===== src/rtl/adc_avg_pkg.sv =====
// Shared constants, state type and full-scale helper for the ADC sample averager.
package adc_avg_pkg;

  localparam int ADC_W = 16;

  localparam logic [ADC_W-1:0] ADC_FS_POS = 16'h7FFF;
  localparam logic [ADC_W-1:0] ADC_FS_NEG = 16'h8000;

  typedef enum logic {
    IDLE = 1'b0,
    RUN  = 1'b1
  } state_t;

  // The ADS1118 saturates to these codes when the input exceeds the PGA range.
  function automatic logic is_full_scale(input logic [ADC_W-1:0] code);
    return (code == ADC_FS_POS) || (code == ADC_FS_NEG);
  endfunction

endpackage


===== src/rtl/sync_rise.sv =====
// Two-flop synchronizer plus history flop; emits a registered one-cycle pulse
// on each rising edge of an asynchronous level.
module sync_rise (
  input  logic i_clk,
  input  logic i_rst,
  input  logic i_async,
  output logic o_pulse
);

  logic       r_sync1;
  logic       r_sync2;
  logic       r_hist;
  logic [1:0] r_warm;
  logic       r_pulse;
  logic       w_rise;

  // r_warm[1] marks that r_sync2 holds a real sample rather than its reset value.
  // Until then the history is forced high, so a level already high when reset
  // releases must first be seen low before it can produce a pulse.
  assign w_rise = r_sync2 & ~r_hist & r_warm[1];

  // Synchronize, track history and register the edge pulse.
  always_ff @(posedge i_clk) begin
    if (i_rst) begin
      r_sync1 <= 1'b0;
      r_sync2 <= 1'b0;
      r_hist  <= 1'b1;
      r_warm  <= 2'b00;
      r_pulse <= 1'b0;
    end else begin
      r_sync1 <= i_async;
      r_sync2 <= r_sync1;
      r_hist  <= r_warm[1] ? r_sync2 : 1'b1;
      r_warm  <= {r_warm[0], 1'b1};
      r_pulse <= w_rise;
    end
  end

  assign o_pulse = r_pulse;

endmodule


===== src/rtl/adc_sample_avg.sv =====
// Windowed average of ADS1118 conversion results over N = 2^LOG2N samples,
// with per-window full-scale flag. Optional min/max tracking is enabled by
// defining ADC_AVG_MINMAX_EN; without it min_out/max_out are tied to zero.
//
// state | meaning
// ------+----------------------------------------------------------
// IDLE  | en low: window cleared, published outputs held
// RUN   | en high: accepting samples, publishing every N samples
module adc_sample_avg
  import adc_avg_pkg::*;
#(
  parameter int LOG2N = 4
) (
  input  logic             CLK_50M,
  input  logic             rst,
  input  logic             en,
  input  logic [ADC_W-1:0] adc_data,
  input  logic             adc_done,
  output logic [ADC_W-1:0] avg_out,
  output logic             avg_vld,
  output logic [ADC_W-1:0] min_out,
  output logic [ADC_W-1:0] max_out,
  output logic             ovr
);

  localparam int ACC_W = ADC_W + LOG2N;
  localparam logic [LOG2N-1:0] CNT_ONE  = LOG2N'(1);
  localparam logic [LOG2N-1:0] CNT_LAST = '1;

  state_t r_state;
  state_t w_state_nxt;
  logic   w_run;

  logic                    w_strobe;
  logic                    w_accept;
  logic                    w_last;
  logic                    w_first;
  logic signed [ADC_W-1:0] w_sample;
  logic signed [ACC_W-1:0] w_sample_ext;
  logic signed [ACC_W-1:0] w_sum;
  logic        [ADC_W-1:0] w_avg;
  logic                    w_ovr_nxt;

  logic signed [ACC_W-1:0] r_acc;
  logic        [LOG2N-1:0] r_cnt;
  logic                    r_ovr_acc;
  logic        [ADC_W-1:0] r_avg;
  logic                    r_avg_vld;
  logic                    r_ovr;

  sync_rise u_sync_rise (
    .i_clk   (CLK_50M),
    .i_rst   (rst),
    .i_async (adc_done),
    .o_pulse (w_strobe)
  );

  // State register.
  always_ff @(posedge CLK_50M) begin
    if (rst) r_state <= IDLE;
    else     r_state <= w_state_nxt;
  end

  // Next state follows en; w_run gates sample acceptance.
  always_comb begin
    w_state_nxt = r_state;
    w_run       = 1'b0;
    case (r_state)
      IDLE: if (en) w_state_nxt = RUN;
      RUN: begin
        w_run = 1'b1;
        if (!en) w_state_nxt = IDLE;
      end
      default: w_state_nxt = IDLE;
    endcase
  end

  // A strobe arriving in the cycle en drops is dropped with the partial window.
  assign w_accept     = w_strobe & en & w_run;
  assign w_last       = (r_cnt == CNT_LAST);
  assign w_first      = (r_cnt == '0);
  assign w_sample     = $signed(adc_data);
  assign w_sample_ext = {{LOG2N{w_sample[ADC_W-1]}}, w_sample};
  assign w_sum        = r_acc + w_sample_ext;
  // Arithmetic shift floors; the mean of 16-bit samples always fits 16 bits.
  assign w_avg        = ADC_W'(w_sum >>> LOG2N);
  assign w_ovr_nxt    = r_ovr_acc | is_full_scale(adc_data);

  // Accumulate the window and publish on its last sample.
  always_ff @(posedge CLK_50M) begin
    if (rst) begin
      r_acc     <= '0;
      r_cnt     <= '0;
      r_ovr_acc <= 1'b0;
      r_avg     <= '0;
      r_avg_vld <= 1'b0;
      r_ovr     <= 1'b0;
    end else if (!w_run) begin
      r_acc     <= '0;
      r_cnt     <= '0;
      r_ovr_acc <= 1'b0;
      r_avg_vld <= 1'b0;
    end else begin
      r_avg_vld <= 1'b0;
      if (w_accept) begin
        if (w_last) begin
          r_acc     <= '0;
          r_cnt     <= '0;
          r_ovr_acc <= 1'b0;
          r_avg     <= w_avg;
          r_ovr     <= w_ovr_nxt;
          r_avg_vld <= 1'b1;
        end else begin
          r_acc     <= w_sum;
          r_cnt     <= r_cnt + CNT_ONE;
          r_ovr_acc <= w_ovr_nxt;
        end
      end
    end
  end

  assign avg_out = r_avg;
  assign avg_vld = r_avg_vld;
  assign ovr     = r_ovr;

`ifdef ADC_AVG_MINMAX_EN
  logic signed [ADC_W-1:0] r_min;
  logic signed [ADC_W-1:0] r_max;
  logic signed [ADC_W-1:0] r_min_out;
  logic signed [ADC_W-1:0] r_max_out;
  logic signed [ADC_W-1:0] w_min_nxt;
  logic signed [ADC_W-1:0] w_max_nxt;

  // The first sample of a window seeds both extremes.
  always_comb begin
    w_min_nxt = r_min;
    w_max_nxt = r_max;
    if (w_first || (w_sample < r_min)) w_min_nxt = w_sample;
    if (w_first || (w_sample > r_max)) w_max_nxt = w_sample;
  end

  // Track running extremes and publish them alongside the average.
  always_ff @(posedge CLK_50M) begin
    if (rst) begin
      r_min     <= '0;
      r_max     <= '0;
      r_min_out <= '0;
      r_max_out <= '0;
    end else if (!w_run) begin
      r_min <= '0;
      r_max <= '0;
    end else if (w_accept) begin
      if (w_last) begin
        r_min     <= '0;
        r_max     <= '0;
        r_min_out <= w_min_nxt;
        r_max_out <= w_max_nxt;
      end else begin
        r_min <= w_min_nxt;
        r_max <= w_max_nxt;
      end
    end
  end

  assign min_out = r_min_out;
  assign max_out = r_max_out;
`else
  assign min_out = '0;
  assign max_out = '0;
`endif

endmodule


===== config.mk =====
export PLATFORM = asap7
export DESIGN_NAME = adc_sample_avg
export DESIGN_NICKNAME = d
export VERILOG_FILES = /design/src/rtl/adc_avg_pkg.sv /design/src/rtl/sync_rise.sv /design/src/rtl/adc_sample_avg.sv
export SDC_FILE = /design/constraint.sdc
export NUM_CORES = 1
export LEC_CHECK = 0
export ABC_AREA = 1
export BUFFER_PORTS_ARGS = -buffer_cell BUFx2_ASAP7_75t_R
export CAP_MARGIN = 20
export CORE_ASPECT_RATIO = 0.5
export CORE_MARGIN = 1.5
export CORE_UTILIZATION = 40
export CORNER = TC
export CTS_BUF_LIST = BUFx4_ASAP7_75t_R BUFx8_ASAP7_75t_R
export DETAILED_ROUTE_END_ITERATION = 10
export PLACE_DENSITY_LB_ADDON = 0.2
export SLEW_MARGIN = 40
export SYNTH_ARGS = -nofsm -noshare
export SYNTH_HDL_FRONTEND = slang
export SYNTH_SLANG_ARGS = --single-unit

===== constraint.sdc =====
# times in ps, capacitances in fF
create_clock -name CLK_50M -period 335 [get_ports CLK_50M]
set_input_delay 50.25 -clock CLK_50M [delete_from_list [all_inputs] [get_ports CLK_50M]]
set_output_delay 50.25 -clock CLK_50M [all_outputs]
set_load 2 [all_outputs]

==> impl_metrics.py <==
metrics = {
    "clocking": {
        "clock_sinks": 50,
        "numCtsBuffers": 5,
        "clk_path_buf_depth": 2,
        "cts_setup_buffers": 0,
        "insertion_delay_ps": 62,
        "root_buffer": "BUFx4",
        "clkTransAtPathRegs_ps": 33,
        "ctsHtreeMaxLevel": 2,
        "cts_tree": "done",
    },
    "yosys": {
        "synth_flop_cell": "DFFHQNx1",
        "synth_top_area_frac": 0.258,
        "ys_types": 37,
        "syn_avg_cell_area_um2": 0.114,
        "syn_inst": 495,
        "synth_seq_area_share": 0.258,
        "synth-async-reset-ratio": 0,
        "ys_top_cells_by_area": "DFFHQNx1 (26%), AOI21x1 (10%), NOR2x1 (7.9%), OAI21x1 (7.4%), NAND2x1 (6.2%)",
        "ys_ff_latch": 50,
        "syn_area_um2": 56.5,
        "synth_top_area_cell": "DFFHQNx1",
        "yosysWarnings": 1,
    },
    "worst_setup_path": {
        "crit_path_end_kind": "flip-flop",
        "worst-r2r-cell-count": 10,
        "r2r-start": "r_acc[1]",
        "cp_max_fo": 3,
        "worstReg2RegEnd": "r_acc[16]",
        "worstSetupPathType": "reg2reg",
        "worst-endpoint-arrival_ps": 355,
        "reg2reg_slack_ps": 27,
        "critPathLaunchType": "flip-flop",
        "required_ps": 382,
    },
    "final_layout": {
        "drive_gt1_frac": 0.261,
        "fin_util": 0.445,
        "diodes": 0,
        "area_growth_pct": 7.15,
        "finalNetCount": 557,
        "final_common_cell": "INVx1",
        "finalNonFillerCells": 597,
        "most-common-layout-cells": "INVx1 (70), NOR2x1 (51), AOI21x1 (50), DFFHQNx1 (50), NAND2x1 (40)",
    },
    "min_path": {
        "hold_path.class": "in2reg",
        "whs_path_depth": 3,
        "min_from": "en",
        "min_to": "r_state",
    },
    "drt": {
        "m4_length_um": 109,
        "drt-initial-drc-count": 74,
        "first_pass_iters": 3,
        "drc": 0,
        "antenna_left": 0,
        "wl_per_cell_um": 1.96,
        "num_vias": 3891,
        "wl_um": 1170,
        "vias_per_cell": 6.52,
        "dr_wl_m3_um": 461,
        "wl_m2_um": 569,
    },
    "floorplanning": {
        "die_w_um": 19.8,
        "core_area_um2": 136,
        "start_util": 0.415,
        "std_cell_rows": 30,
        "die_area_um2": 226,
        "num_io_pins": 70,
        "dieHeight_um": 11.4,
    },
    "placed_design": {
        "place_hpwl_um": 970,
        "routabilityCongestion": 0.553,
        "dpl.cell_count": 588,
        "dp_slack_ps": 16.7,
        "portBuffers": 37,
    },
    "power": {
        "pwr-share-comb": 0.150,
        "pwr-share-seq": 0.536,
        "power_leakage_nw": 54.7,
        "swShare": 0.314,
        "p_per_area_nw_per_um2": 5430,
        "vdd_drop_max_uv": 1960,
        "netSwitchingPower_w": 0.000103,
        "p_clk_frac": 0.315,
        "p_int_w": 0.000226,
    },
    "timing": {
        "timing.final.hold_violations": 0,
        "grt_setup_unrepaired": "no",
        "max_freq_ghz": 3.24,
        "period_share": 0.920,
        "tightestPinTransition_ps": 76.8,
        "setup_tns_ps": 0,
        "fin_skew_ps": 5.05,
        "final_max_slew_viol_count": 0,
        "setup_violations": 0,
        "setup_ws_ps": 26.8,
        "slew_headroom": 0.760,
        "min_period_ps": 308,
        "timing.hold.ws_ps": 6.89,
    },
    "job": {
        "cap_violations": 0,
    },
    "global_route": {
        "grt_max_degree": 20,
        "grt_pass1_vias": 3590,
        "grt_usage": 0.0637,
        "grt_first_pass_wirelength_um": 1840,
        "grt-ovfl-total": 0,
    },
    "run_status": {
        "status": "finished clean",
    },
}
final cells by class:
cell class,instances,area [µm²]
Sequential cell,50,14.6
Timing Repair Buffer,47,3.56
Clock inverter,3,0.350
Tie cell,32,1.40
Tap cell,60,1.75
Multi-Input combinational cell,316,34.5
Clock buffer,5,0.510
Inverter,84,3.92
Fill cell,727,75.5
repair_timing:
| action | CTS | global route |
|---|---|---|
| hold buffers | 0 | 1 |
| setup endpoints to repair | 0 | 0 |
| gates resized for setup | 0 | 0 |
| hold endpoints to repair | 0 | 1 |
worst max-delay path, cell delays in order (launching register included):
cell,delay [ps]
DFFHQNx1,59
INVx1,24
FAx1,44
NOR2x1,30
AOI21x1,22
OAI21x1,28
NAND2x2,25
OAI21x1,14
NOR2x1,18
OAI21x1,13
AOI21x1,14
synth_stat cells, types with 2 or more instances:
master     n
INVx1     70
NOR2x1    51
AOI21x1   50
DFFHQNx1  50
NAND2x1   40
BUFx2     38
OAI21x1   36
AO21x1    29
AND2x2    14
OA21x2    14
XOR2x2    12
INVx2     11
XNOR2x2   10
AND3x1     8
XOR2x1     6
AND2x4     5
NAND2x2    5
OR2x2      5
OR3x1      4
AND4x1     3
BUFx6f     3
INVx3      3
NOR2x2     3
OAI22x1    3
OR4x1      3
AND3x4     2
AND5x1     2
AO22x1     2
AOI22x1    2
BUFx3      2
OR5x1      2
XNOR2x1    2
state kept, by name, summed over array words and instances (netlist names):
signal	flops
r_acc	20
avg_out	16
r_cnt	4
u_sync_rise.r_warm	2
avg_vld	1
ovr	1
r_ovr_acc	1
r_state	1
u_sync_rise.o_pulse	1
u_sync_rise.r_hist	1
u_sync_rise.r_sync1	1
u_sync_rise.r_sync2	1
per-layer routing:
layer,track usage,vias up,part of all wire
M1,-,1571,-
M2,0.173,2106,0.49
M3,0.104,185,0.39
M4,0.0214,29,0.093
M5,0.0142,0,0.025
M6,0,0,0
M7,0,-,0
kinds of logic (layout without fill, tap and decap cells):
kind of cell             after synthesis  after routing  synth area share
AO/OA/AOI/OAI                        136            136             0.265
XOR/XNOR                              30             30            0.0872
adder cells (fa/ha/maj)                2              2           0.00594
buffers and inverters                128            139             0.131
flip-flops                            50             50             0.258
other                                  1             32          0.000774
AND/OR/NAND/NOR                      148            148             0.252
per-stage QoR:
stage               power (W)  cell area [µm²]
floorplan            0.000229             57.9
global placement     0.000233             59.6
detailed placement   0.000233             59.6
CTS                  0.000332             60.5
global route         0.000339             60.5
finish               0.000329             60.5
power groups by stage:
| stage | registers, W | clock network, W | logic, W |
|---|---|---|---|
| 2_1_floorplan | 0.000184 | 0 | 0.0000450 |
| 3_3_place_gp | 0.000184 | 0 | 0.0000486 |
| 3_5_place_dp | 0.000184 | 0 | 0.0000486 |
| 4_1_cts | 0.000176 | 0.000107 | 0.0000487 |
| 5_1_grt | 0.000176 | 0.000111 | 0.0000519 |
| 6_report | 0.000176 | 0.000104 | 0.0000492 |
worst max path at each step:
stage          slack (ps)   endpoint  depth (start not counted)         from
6_report               27  r_acc[16]                         10     r_acc[1]
5_1_grt                15  r_acc[16]                         10     r_acc[1]
4_1_cts                29  r_acc[16]                         10     r_acc[1]
3_5_place_dp           17  r_acc[16]                         12  adc_data[0]
3_3_place_gp           19  r_acc[16]                         12  adc_data[0]
2_1_floorplan          29  r_acc[16]                         10     r_acc[1]
(Power assumes the default switching activity.)
